File: src/rtl/ps2_packet_ctrl_if.sv
// Packet output bus between ps2_packet_ctrl and the packet consumer.
`timescale 1ns/1ps
interface ps2_packet_ctrl_if;
  logic [23:0] pkt_data;
  logic        pkt_valid;
  logic        pkt_ready;

  // Producer side (the packet controller)
  modport master (
    output pkt_data,
    output pkt_valid,
    input  pkt_ready
  );

  // Consumer side
  modport slave (
    input  pkt_data,
    input  pkt_valid,
    output pkt_ready
  );
endinterface

File: src/rtl/ps2_packet_ctrl.sv
// ps2_packet_ctrl: frames the PS/2 mouse byte stream into 3-byte packets and
// hands them to a consumer through a single-entry valid/ready output register.
// Byte 1 of a packet is recognised by bit 3 being set.  Packets completed while
// the output register is still occupied are dropped and counted (saturating).
// Optional macro PS2_TIMEOUT_EN: abandon a partial packet after TIMEOUT_CYCLES
// idle cycles and report it on sync_err.
`timescale 1ns/1ps
module ps2_packet_ctrl #(
  parameter int unsigned TIMEOUT_CYCLES = 1000,
  parameter int unsigned CNT_W          = 8
) (
  input  logic                 clk,
  input  logic                 resetn,
  input  logic [7:0]           in_byte,
  input  logic                 in_valid,
  ps2_packet_ctrl_if.master    pkt,
  output logic [CNT_W-1:0]     drop_cnt,
  output logic                 sync_err,
  output logic                 busy
);

  typedef enum logic [1:0] {
    BYTE1 = 2'd0,
    BYTE2 = 2'd1,
    BYTE3 = 2'd2
  } state_t;

  state_t      state;
  logic [7:0]  byte1;
  logic [7:0]  byte2;
  logic        out_free;
  logic        pop;
  logic        timeout_hit;

  // Output register can take a new packet if empty or being popped this edge
  assign pop      = pkt.pkt_valid & pkt.pkt_ready;
  assign out_free = ~pkt.pkt_valid | pkt.pkt_ready;
  assign busy     = (state != BYTE1);

`ifdef PS2_TIMEOUT_EN
  localparam int unsigned IDLE_W = (TIMEOUT_CYCLES > 2) ? $clog2(TIMEOUT_CYCLES) : 1;

  logic [IDLE_W-1:0] idle_cnt;

  // Expiry only counts when no byte arrives; an arriving byte always wins
  assign timeout_hit = ~in_valid & (state != BYTE1) &
                       (idle_cnt == IDLE_W'(TIMEOUT_CYCLES - 1));

  // Idle cycles spent holding a partial packet
  always_ff @(posedge clk or negedge resetn) begin
    if (!resetn) begin
      idle_cnt <= '0;
    end else if (in_valid || (state == BYTE1) || timeout_hit) begin
      idle_cnt <= '0;
    end else begin
      idle_cnt <= idle_cnt + IDLE_W'(1);
    end
  end
`else
  assign timeout_hit = 1'b0;
`endif

  // Packet framing FSM with registered output packet, drop counter and sync error
  always_ff @(posedge clk or negedge resetn) begin
    if (!resetn) begin
      state         <= BYTE1;
      byte1         <= '0;
      byte2         <= '0;
      pkt.pkt_data  <= '0;
      pkt.pkt_valid <= 1'b0;
      drop_cnt      <= '0;
      sync_err      <= 1'b0;
    end else begin
      sync_err <= 1'b0;
      if (pop) begin
        pkt.pkt_valid <= 1'b0;
      end
      if (in_valid) begin
        case (state)
          BYTE1: begin
            if (in_byte[3]) begin
              byte1 <= in_byte;
              state <= BYTE2;
            end else begin
              sync_err <= 1'b1;
            end
          end
          BYTE2: begin
            byte2 <= in_byte;
            state <= BYTE3;
          end
          BYTE3: begin
            state <= BYTE1;
            if (out_free) begin
              // A completion on the same edge as a pop refills the register
              pkt.pkt_data  <= {byte1, byte2, in_byte};
              pkt.pkt_valid <= 1'b1;
            end else if (drop_cnt != {CNT_W{1'b1}}) begin
              drop_cnt <= drop_cnt + CNT_W'(1);
            end
          end
          default: state <= BYTE1;
        endcase
      end else if (timeout_hit) begin
        state    <= BYTE1;
        sync_err <= 1'b1;
      end
    end
  end

endmodule

File: src/flat_wrapper.sv
// flat-port wrapper written by rule: the top's interface ports become plain ports
module ps2_packet_ctrl_flat 
#(
  parameter int unsigned TIMEOUT_CYCLES = 1000,
  parameter int unsigned CNT_W          = 8
)
  (clk, resetn, in_byte, in_valid, drop_cnt, sync_err, busy, pkt_pkt_data, pkt_pkt_valid, pkt_pkt_ready);
  ps2_packet_ctrl_if pkt_i ();
  input  logic clk;
  input  logic resetn;
  input  logic [7:0] in_byte;
  input  logic in_valid;
  output logic [CNT_W-1:0] drop_cnt;
  output logic sync_err;
  output logic busy;
  output wire logic [$bits(pkt_i.pkt_data)-1:0] pkt_pkt_data;
  output wire logic [$bits(pkt_i.pkt_valid)-1:0] pkt_pkt_valid;
  input wire logic [$bits(pkt_i.pkt_ready)-1:0] pkt_pkt_ready;
  assign pkt_pkt_data = pkt_i.pkt_data;
  assign pkt_pkt_valid = pkt_i.pkt_valid;
  assign pkt_i.pkt_ready = pkt_pkt_ready;
  ps2_packet_ctrl #(.TIMEOUT_CYCLES(TIMEOUT_CYCLES), .CNT_W(CNT_W)) u_core (.clk(clk), .resetn(resetn), .in_byte(in_byte), .in_valid(in_valid), .pkt(pkt_i), .drop_cnt(drop_cnt), .sync_err(sync_err), .busy(busy));
endmodule
File: config.mk
export PLATFORM = asap7
export DESIGN_NAME = ps2_packet_ctrl_flat
export DESIGN_NICKNAME = d
export VERILOG_FILES = /design/src/rtl/ps2_packet_ctrl_if.sv /design/src/rtl/ps2_packet_ctrl.sv /design/src/flat_wrapper.sv
export SDC_FILE = /design/constraint.sdc
export NUM_CORES = 1
export LEC_CHECK = 0
export BUFFER_PORTS_ARGS = -buffer_cell BUFx2_ASAP7_75t_R
export CAP_MARGIN = 20
export CORE_ASPECT_RATIO = 1.2
export CORE_MARGIN = 1
export CORE_UTILIZATION = 50
export CORNER = TC
export CTS_CLUSTER_SIZE = 30
export DETAILED_ROUTE_END_ITERATION = 16
export HOLD_SLACK_MARGIN = 15.0
export PLACE_DENSITY = 0.85
export SYNTH_ARGS = -nofsm -noshare
export SYNTH_HDL_FRONTEND = slang
export SYNTH_SLANG_ARGS = --single-unit
File: constraint.sdc
# times in ps, capacitances in fF
create_clock -name clk -period 530 [get_ports clk]
set_input_delay 26.5 -clock clk [delete_from_list [all_inputs] [get_ports clk]]
set_output_delay 26.5 -clock clk [all_outputs]
set_load 1 [all_outputs]
==> impl_metrics.json, run 1 <==
{
  "hold_viol": 0,
  "drt.antenna.violating_nets": 0,
  "yosysMostFrequentCell": "DFFASRHQNx1",
  "grt_max_degree": 53,
  "drc": 0,
  "cts_sinks": 52,
  "critPathBufInv": 2,
  "path_class": "register to register",
  "async_reset_ff_share_pct": 100,
  "portBuffers": 46,
  "maxSlewViolCount": 0,
  "drt_iter0_drc": 51,
  "crit_path_cell_trace": "INVx1, AND4x1, BUFx3, OA21x2",
  "m3_length_um": 292,
  "synth-seq-cells": 52,
  "startpoint_type": "register",
  "preCtsSetupSlack_ps": 254,
  "grt_pass1_wl_um": 944,
  "power_mw": 0.389,
  "wl_m2_um": 195,
  "rsz0062_at_grt": "false",
  "cts_tree": "built",
  "yosysWarningCount": 1,
  "slew_headroom_pct": 29.7,
  "worstSetupEndpointType": "register",
  "post-route-period-util_pct": 56.7,
  "wl_per_cell_um": 1.41,
  "fp.dieW_um": 9.43,
  "fin_skew_ps": 5.59,
  "hp-start": "in_byte[3]",
  "die_h_um": 10.9,
  "drt-total-wl_um": 560,
  "stdcell_count": 398,
  "synthTopCellsByCount": "DFFASRHQNx1, INVx1, NOR2x1",
  "clockRootBuffer": "BUFx2",
  "n_fill_cell": 348,
  "first_pass_iters": 2,
  "critPathTopFamily": "flip-flops",
  "hold_class": "input port to register",
  "p_leak_nw": 26.3,
  "clock_latency_ps": 56,
  "finalWeightedCongestion": 0.557,
  "finalSetupViolations": 0,
  "synthTopCellsByArea": "DFFASRHQNx1, NOR2x1, AO21x1, OA21x2, INVx1",
  "reg2reg_depth": 4,
  "clkTransAtPathRegs_ps": 43,
  "postCtsSetupRepairBufs": 0,
  "cap_violations": 0,
  "num_antenna_cells": 0,
  "cp.arrival_ps": 340,
  "vdd_drop_max_uv": 1970,
  "m4WireLength_um": 56,
  "cp_max_fo": 48,
  "crit_slowest_cell": "DFFASRHQNx1",
  "cts-hold-fix-buffers": 22,
  "tightest_slew_ps": 225,
  "yosysSeqAreaShare_pct": 59.5,
  "syn_to_final_growth_pct": 26.8,
  "fin_util_pct": 65.8,
  "post-route-min-period_ps": 300,
  "r2r_start": "u_core.state[1]",
  "core_um2": 63.9,
  "initial_core_util_pct": 51.9,
  "dp.cells": 368,
  "multiInputGateArea_um2": 10.7,
  "fmax_mhz": 3330,
  "syn_area_per_cell_um2": 0.153,
  "drive_gt1_share_pct": 31.1,
  "yosysUniqueCellTypes": 20,
  "hold_depth": 5,
  "synth_cells": 217,
  "worst_slack_ps": 230,
  "grt_overflow": 0,
  "netlist.top_cell.by_area": "DFFASRHQNx1",
  "cts_made_buffers": 5,
  "synth_top_area_share_pct": 59.5,
  "clockBufferDepth": 2,
  "power.density_nw_per_um2": 9260,
  "status": "complete, no violations",
  "num_rows": 32,
  "crit_path_max_incr_delay_ps": 94,
  "required_ps": 570,
  "cts_resized": 0,
  "fin_nets": 345,
  "cp-startpoint": "u_core.state[1]",
  "grt_pass1_vias": 2088,
  "grtUsageTotal_pct": 6.99,
  "synth_top_flop_cell": "DFFASRHQNx1",
  "setup_tns_ps": 0,
  "synth_area_um2": 33.2,
  "die-area_um2": 103,
  "vias": 2180,
  "vias_per_cell": 5.48,
  "cp.depth": 4,
  "dpl.hpwl_um": 394,
  "ios": 47,
  "cts_max_level": 2,
  "final-seq-area_um2": 19.7
}
## logic make-up (layout without fill, tap and decap cells)
family | Yosys count | in the layout | synth area share (%)
XOR/XNOR | 4 | 4 | 1.93
flip-flops | 52 | 52 | 59.5
other | 1 | 52 | 0.132
AND/OR/NAND/NOR | 64 | 64 | 17.5
AO/OA/AOI/OAI | 45 | 45 | 12.9
buffers and inverters | 51 | 117 | 8.09
## final cells by class
cell class | instances | share of cell area, %
Timing Repair Buffer | 69 | 12.0
Tap cell | 64 | 4.44
Multi-Input combinational cell | 113 | 25.5
Tie cell | 52 | 5.41
Sequential cell | 52 | 46.9
Inverter | 40 | 4.16
Clock buffer | 8 | 1.63
## report_power, final
| group | total (mW) | internal [mW] | leakage (nW) | switching, mW |
|---|---|---|---|---|
| Combinational | 0.139 | 0.0780 | 16.5 | 0.0606 |
| Clock | 0.0536 | 0.0196 | 0.716 | 0.0339 |
| Sequential | 0.197 | 0.169 | 9.07 | 0.0283 |
## cell usage in the layout (no fill, tap or decap), types with 2 or more instances in the layout
cell and instances:
NOR2x1 26, AND4x1 3, OAI21x1 2, XNOR2x2 4
INVx1 40, BUFx2 75, TIEHIx1 52, OR2x2 3
OR3x1 4, DFFASRHQNx1 52, NAND2x1 20, OR4x1 4
AO21x1 24, OA21x2 19
## final timing paths
kind                            slack [ps]                       to
worst min-delay path                    18          u_core.byte2[3]
worst max-delay path                   230  u_core.pkt.pkt_data[21]
worst min register to register          64  u_core.pkt.pkt_data[19]
worst max register to register         230  u_core.pkt.pkt_data[21]
min in group asynchronous               25   u_core.pkt.pkt_data[5]
max in group asynchronous              460          u_core.byte1[7]
## sequential cells by signal, summed over array words and instances (netlist names)
signal                flops
u_core.byte1              8
u_core.pkt.pkt_data      24
u_core.drop_cnt           8
u_core.byte2              8
u_core.state              2
u_core.sync_err           1
u_core.pkt.pkt_valid      1
## worst register-to-register path, stage delays in order, from the launching register on
cell and delay [ps]:
DFFASRHQNx1 94, INVx1 25, AND4x1 33, BUFx3 62
OA21x2 70
## through the flow
step | cell area, um2 | hold slack [ps]
finish | 42.0 | 18.2
global route | 42.0 | 16.1
CTS | 42.0 | 19.3
detailed placement | 39.8 | 56.2
global placement | 39.8 | 55.6
floorplan | 35.4 | 5.34
## layer usage
layer	GRT usage (%)	share of wire [%]	vias to the layer above
M1	-	-	846
M5	2.17	2.9	0
M6	0	0	0
M4	2.44	10	22
M7	0	0	-
M3	14.8	52	125
M2	14.8	35	1187
No activity file was read; power rests on OpenSTA's default activity.
==> run 2, diff against run 1 <==
--- a/config.mk
+++ b/config.mk
@@ -14,7 +14,7 @@
 export CTS_CLUSTER_SIZE = 30
 export DETAILED_ROUTE_END_ITERATION = 16
 export HOLD_SLACK_MARGIN = 15.0
-export PLACE_DENSITY = 0.85
+export PLACE_DENSITY = 0.88
 export SYNTH_ARGS = -nofsm -noshare
 export SYNTH_HDL_FRONTEND = slang
 export SYNTH_SLANG_ARGS = --single-unit
==> constraint.sdc (replaced) <==
# times in ps, capacitances in fF
create_clock -name clk -period 250 [get_ports clk]
set_input_delay 12.5 -clock clk [delete_from_list [all_inputs] [get_ports clk]]
set_output_delay 12.5 -clock clk [all_outputs]
set_load 1 [all_outputs]
==> run 2 against run 1 <==
  * Sequential power grew 110%
  * Largest power group unchanged
  * First-iteration DRC count shrank 39%
  * Die area is the same
  * Maximum frequency grew 22%
  * Total power grew 130%
  * Clock skew grew 0.33 ps
  * Non-clock buffer count grew 30
  * Setup slack lost 230 ps
  * Critical path depth grew 1
  * Global-route usage grew 0.67 points
  * Critical path type unchanged
  * Flip-flop and latch count is the same
==> impl_metrics.json, run 2 (synthesis results as in run 1) <==
{
  "multiInputGateArea_um2": 10.7,
  "drc": 0,
  "grtUsageTotal_pct": 7.67,
  "core_um2": 63.9,
  "crit_path_cell_trace": "OR2x2, AND4x1, BUFx10, AO21x1, BUFx2",
  "power_mw": 0.897,
  "p_leak_nw": 30.4,
  "clockBufferDepth": 2,
  "seq_power_share_pct": 46.3,
  "drive_gt1_share_pct": 37.1,
  "vias_per_cell": 5.50,
  "cts_max_level": 2,
  "fin_nets": 375,
  "finalSetupViolations": 0,
  "finalWeightedCongestion": 0.558,
  "cts_made_buffers": 5,
  "cp.depth": 5,
  "syn_to_final_growth_pct": 35.3,
  "n_fill_cell": 299,
  "largest_register_ff_count": 24,
  "num_antenna_cells": 0,
  "portBuffers": 46,
  "status": "complete, no violations",
  "m3_length_um": 342,
  "grt_pass1_vias": 2327,
  "clkTransAtPathRegs_ps": 46,
  "die_h_um": 10.9,
  "die-area_um2": 103,
  "layout_commonest_cell": "BUFx2",
  "cts_tree": "built",
  "reg2reg_depth": 5,
  "hold_viol": 0,
  "critPathTopFamily": "flip-flops",
  "cp.arrival_ps": 289,
  "hold_class": "input port to asynchronous set/reset pin",
  "grt_pass1_wl_um": 1030,
  "largest-register": "u_core.pkt.pkt_data",
  "p_clk_share_pct": 15.9,
  "drt-total-wl_um": 631,
  "finish.instance_area_um2": 44.8,
  "tightest_slew_ps": 162,
  "fin_skew_ps": 5.92,
  "wl_m2_um": 204,
  "m4WireLength_um": 66,
  "ios": 47,
  "crit_path_max_incr_delay_ps": 69,
  "final-seq-area_um2": 19.7,
  "initial_core_util_pct": 51.9,
  "critPathBufInv": 2,
  "dpl.hpwl_um": 408,
  "drt_iter0_drc": 31,
  "p_sw_mw": 0.277,
  "p_comb_share_pct": 37.9,
  "clock_latency_ps": 57,
  "post-route-period-util_pct": 98.7,
  "power.density_nw_per_um2": 20000,
  "final_cell_mix": "BUFx2, DFFASRHQNx1, TIEHIx1",
  "maxSlewViolCount": 0,
  "intPower_mw": 0.620,
  "worstSetupEndpointType": "register",
  "slew_headroom_pct": 49.3,
  "fp.dieW_um": 9.43,
  "startpoint_type": "register",
  "swShare_pct": 30.9,
  "dpl_cell_area_um2": 40.3,
  "post-route-min-period_ps": 247,
  "cp_max_fo": 48,
  "grt_overflow": 0,
  "clockRootBuffer": "BUFx2",
  "num_rows": 32,
  "required_ps": 293,
  "cts_sinks": 52,
  "vdd_drop_max_uv": 4850,
  "path_class": "register to register",
  "cap_violations": 0,
  "vias": 2356,
  "drt.antenna.violating_nets": 0,
  "grt_max_degree": 53,
  "wl_per_cell_um": 1.47,
  "crit_slowest_cell": "DFFASRHQNx1",
  "fmax_mhz": 4050,
  "first_pass_iters": 2
}
## run 2: through the flow
| step | setup slack, ps | util (%) | TNS, ps | std cells | hold slack (ps) |
|---|---|---|---|---|---|
| floorplan | 4.66 | - | 0 | 268 | -8.66 |
| global placement | 10.0 | 63.1 | 0 | 373 | 41.6 |
| detailed placement | 4.50 | 63.1 | 0 | 373 | 41.4 |
| CTS | 0.0617 | 69.5 | 0 | 424 | 19.0 |
| global route | -1.20 | 70.2 | -1.78 | 428 | 16.8 |
| finish | 3.28 | 70.2 | 0 | 428 | 13.7 |
## run 2: worst paths after layout
check	startpoint	slack [ps]	endpoint
max	u_core.pkt.pkt_valid	3	u_core.pkt.pkt_data[6]
min reg2reg	u_core.byte2[4]	65	u_core.pkt.pkt_data[12]
max reg2reg	u_core.pkt.pkt_valid	3	u_core.pkt.pkt_data[6]
max in group asynchronous	resetn	189	u_core.pkt.pkt_data[20]
min in group clk	in_byte[3]	20	u_core.byte2[3]
min	resetn	14	u_core.pkt.pkt_data[9]
## run 2: final cells by class
cell class | instances | share of cell area, %
tie cells | 52 | 5.07
inverters | 40 | 3.90
clock buffers | 8 | 2.11
flip-flops and latches | 52 | 44.0
multi-input cells | 113 | 23.9
well taps | 64 | 4.16
repair buffers | 99 | 16.9
## run 2: repair_timing
item                       4_1_cts  5_1_grt
setup endpoints to repair        8       10
pin swaps                        0        2
hold endpoints to repair        80        0
hold buffers                    41        0
setup buffers                    2        4
gates resized for setup          0        3
## run 2: power groups by stage
stage | combinational (mW) | sequential [mW] | clock [mW]
finish | 0.340 | 0.415 | 0.142
global route | 0.358 | 0.421 | 0.149
CTS | 0.331 | 0.416 | 0.143
detailed placement | 0.297 | 0.426 | 0
global placement | 0.294 | 0.424 | 0
floorplan | 0.201 | 0.418 | 0
## run 2: worst register-to-register path, stage delays in order, from the launching register on
cell and delay, ps:
DFFASRHQNx1 69, OR2x2 28, AND4x1 37, BUFx10 38
AO21x1 42, BUFx2 18
## run 2: routing by layer
metal	up-vias	track usage (%)	share of wire (%)
M6	0	0	0
M3	138	17.0	54
M1	906	-	-
M7	-	0	0
M5	0	2.05	2.5
M2	1292	15.1	32
M4	20	3.08	10
==> run 3, diff against run 2 <==
--- a/config.mk
+++ b/config.mk
@@ -15,6 +15,7 @@
 export DETAILED_ROUTE_END_ITERATION = 16
 export HOLD_SLACK_MARGIN = 15.0
 export PLACE_DENSITY = 0.88
+export REMOVE_ABC_BUFFERS = 1
 export SYNTH_ARGS = -nofsm -noshare
 export SYNTH_HDL_FRONTEND = slang
 export SYNTH_SLANG_ARGS = --single-unit
==> run 3 against run 2 <==
  * The flow now finishes with violations (negative setup slack)
  * Wire length down 6.5%
  * Final area fell by 0.85%
  * Core utilization is 0.59 points lower
  * Sequential share of layout area up 0.37 points
  * Clock power down 5%
  * Largest cell class unchanged
  * Cell count decreased by 0.47%
  * Largest power group unchanged
  * Flip-flop and latch count is the same
==> impl_metrics.json, run 3 (synthesis results as in run 1) <==
{
  "die_h_um": 10.9,
  "drc": 0,
  "portBuffers": 46,
  "drt_iter0_drc": 42,
  "p_clk_share_pct": 15.4,
  "grt_pass1_wl_um": 999,
  "whs_endpoint": "u_core.pkt.pkt_data[4]",
  "vdd_drop_max_uv": 4130,
  "grt_overflow": 0,
  "path_class": "register to register",
  "status": "finished, violations left",
  "power_mw": 0.878,
  "fp.dieW_um": 9.43,
  "tightest_slew_ps": 140,
  "intPower_mw": 0.603,
  "fin_skew_ps": 6.89,
  "clock_latency_ps": 58,
  "clockBufferDepth": 2,
  "cp.arrival_ps": 295,
  "required_ps": 294,
  "core_um2": 63.9,
  "grt_max_degree": 49,
  "num_antenna_cells": 0,
  "worst_slack_ps": -1.19,
  "startpoint_type": "register",
  "drt.antenna.violating_nets": 0,
  "hold_depth": 5,
  "num_rows": 32,
  "p_leak_nw": 29.6,
  "reg2reg_to": "u_core.pkt.pkt_data[2]",
  "slew_headroom_pct": 56.3,
  "seq_power_share_pct": 47.0,
  "cts_tree": "built",
  "crit_path_max_incr_delay_ps": 79,
  "cts_max_level": 2,
  "preCtsSetupSlack_ps": 4.93,
  "power.density_nw_per_um2": 19700,
  "maxSlewViolCount": 0,
  "stdcell_count": 426,
  "crit_path_cell_trace": "INVx1, AND4x1, BUFx6f, AO21x1, BUFx2",
  "wl_per_cell_um": 1.38,
  "vias": 2323,
  "post-route-period-util_pct": 100,
  "critPathBufInv": 3,
  "cp_max_fo": 48,
  "hold_viol": 0,
  "drive_gt1_share_pct": 36.7,
  "hp-start": "in_byte[4]",
  "finalWeightedCongestion": 0.507,
  "die-area_um2": 103,
  "reg2reg_slack_ps": -1,
  "setup_tns_ps": -1.19,
  "clkTransAtPathRegs_ps": 48,
  "worstSetupEndpointType": "register",
  "dpl_cell_area_um2": 40.3,
  "ios": 47,
  "violations": "negative setup slack",
  "fmax_mhz": 3980,
  "crit_slowest_cell": "DFFASRHQNx1",
  "hold_class": "input port to register",
  "dp.cells": 374,
  "r2r_start": "u_core.state[1]",
  "layout_commonest_cell": "BUFx2",
  "drt-total-wl_um": 590,
  "post-route-min-period_ps": 251,
  "n_fill_cell": 343,
  "final_cell_mix": "BUFx2, DFFASRHQNx1, TIEHIx1",
  "p_comb_share_pct": 37.6,
  "dpl.hpwl_um": 390,
  "largest_register_ff_count": 24,
  "initial_core_util_pct": 51.9,
  "first_pass_iters": 3,
  "largest-register": "u_core.pkt.pkt_data",
  "grtUsageTotal_pct": 7.34,
  "vias_per_cell": 5.45,
  "cap_violations": 0,
  "finalSetupViolations": 1,
  "cts_made_buffers": 5,
  "clockRootBuffer": "BUFx2",
  "cts_sinks": 52,
  "fin_nets": 373,
  "critPathTopFamily": "flip-flops",
  "reg2reg_depth": 5,
  "hold_ws_ps": 18.8,
  "rsz0062_at_grt": "true",
  "fin_util_pct": 69.6,
  "syn_to_final_growth_pct": 34.1,
  "p_sw_mw": 0.275,
  "finish.instance_area_um2": 44.5,
  "grt_pass1_vias": 2330,
  "swShare_pct": 31.3
}
==> run 3: what timing repair did <==
item / CTS / global route
setup endpoints to repair: 4 / 5
setup buffers: 1 / 1
hold endpoints to repair: 80 / 0
gates resized for setup: 0 / 1
hold buffers: 42 / 0
==> run 3: worst reg2reg max path: cells and delay by family, from the launching register on <==
kind	cells	stage delay, ps
and+or+nand+nor	1	35
DFF	1	79
buffers and inverters	3	75
AOI/OAI and AO/OA	1	51
==> run 3: metal layers <==
layer | global-route usage (%) | routed length (um) | vias to the layer above
M1 | - | - | 902
M7 | 0 | 0 | -
M3 | 16.1 | 312 | 140
M5 | 1.77 | 14 | 0
M6 | 0 | 0 | 0
M2 | 15.1 | 193 | 1261
M4 | 2.80 | 69 | 20
==> run 3: cell type report <==
type / instances / area (um2) / share of cell area, %
tie: 52 / 2.27 / 5.11
inverter: 40 / 1.75 / 3.93
clock inverter: 1 / 0.102 / 0.230
tap: 64 / 1.87 / 4.20
multi-input combinational: 113 / 10.7 / 24.1
timing repair buffer: 97 / 7.26 / 16.3
sequential: 52 / 19.7 / 44.3
clock buffer: 7 / 0.773 / 1.74
==> run 3: worst max path at each step <==
| stage | start | end | slack [ps] | depth (start not counted) |
|---|---|---|---|---|
| 6_report | u_core.state[1] | u_core.pkt.pkt_data[2] | -1 | 5 |
| 5_1_grt | u_core.state[0] | u_core.drop_cnt[3] | -3 | 4 |
| 4_1_cts | u_core.state[0] | u_core.drop_cnt[3] | 0.4 | 4 |
| 3_5_place_dp | u_core.state[1] | u_core.pkt.pkt_data[20] | 5 | 4 |
| 3_3_place_gp | u_core.state[1] | u_core.pkt.pkt_data[20] | 11 | 4 |
| 2_1_floorplan | u_core.state[1] | u_core.pkt.pkt_data[10] | -115 | 3 |
==> run 3: power groups by stage <==
stage	registers [mW]	clock network [mW]	logic, mW
floorplan	0.420	0	0.196
global placement	0.422	0	0.297
detailed placement	0.424	0	0.302
CTS	0.414	0.136	0.330
global route	0.419	0.143	0.349
finish	0.413	0.135	0.330
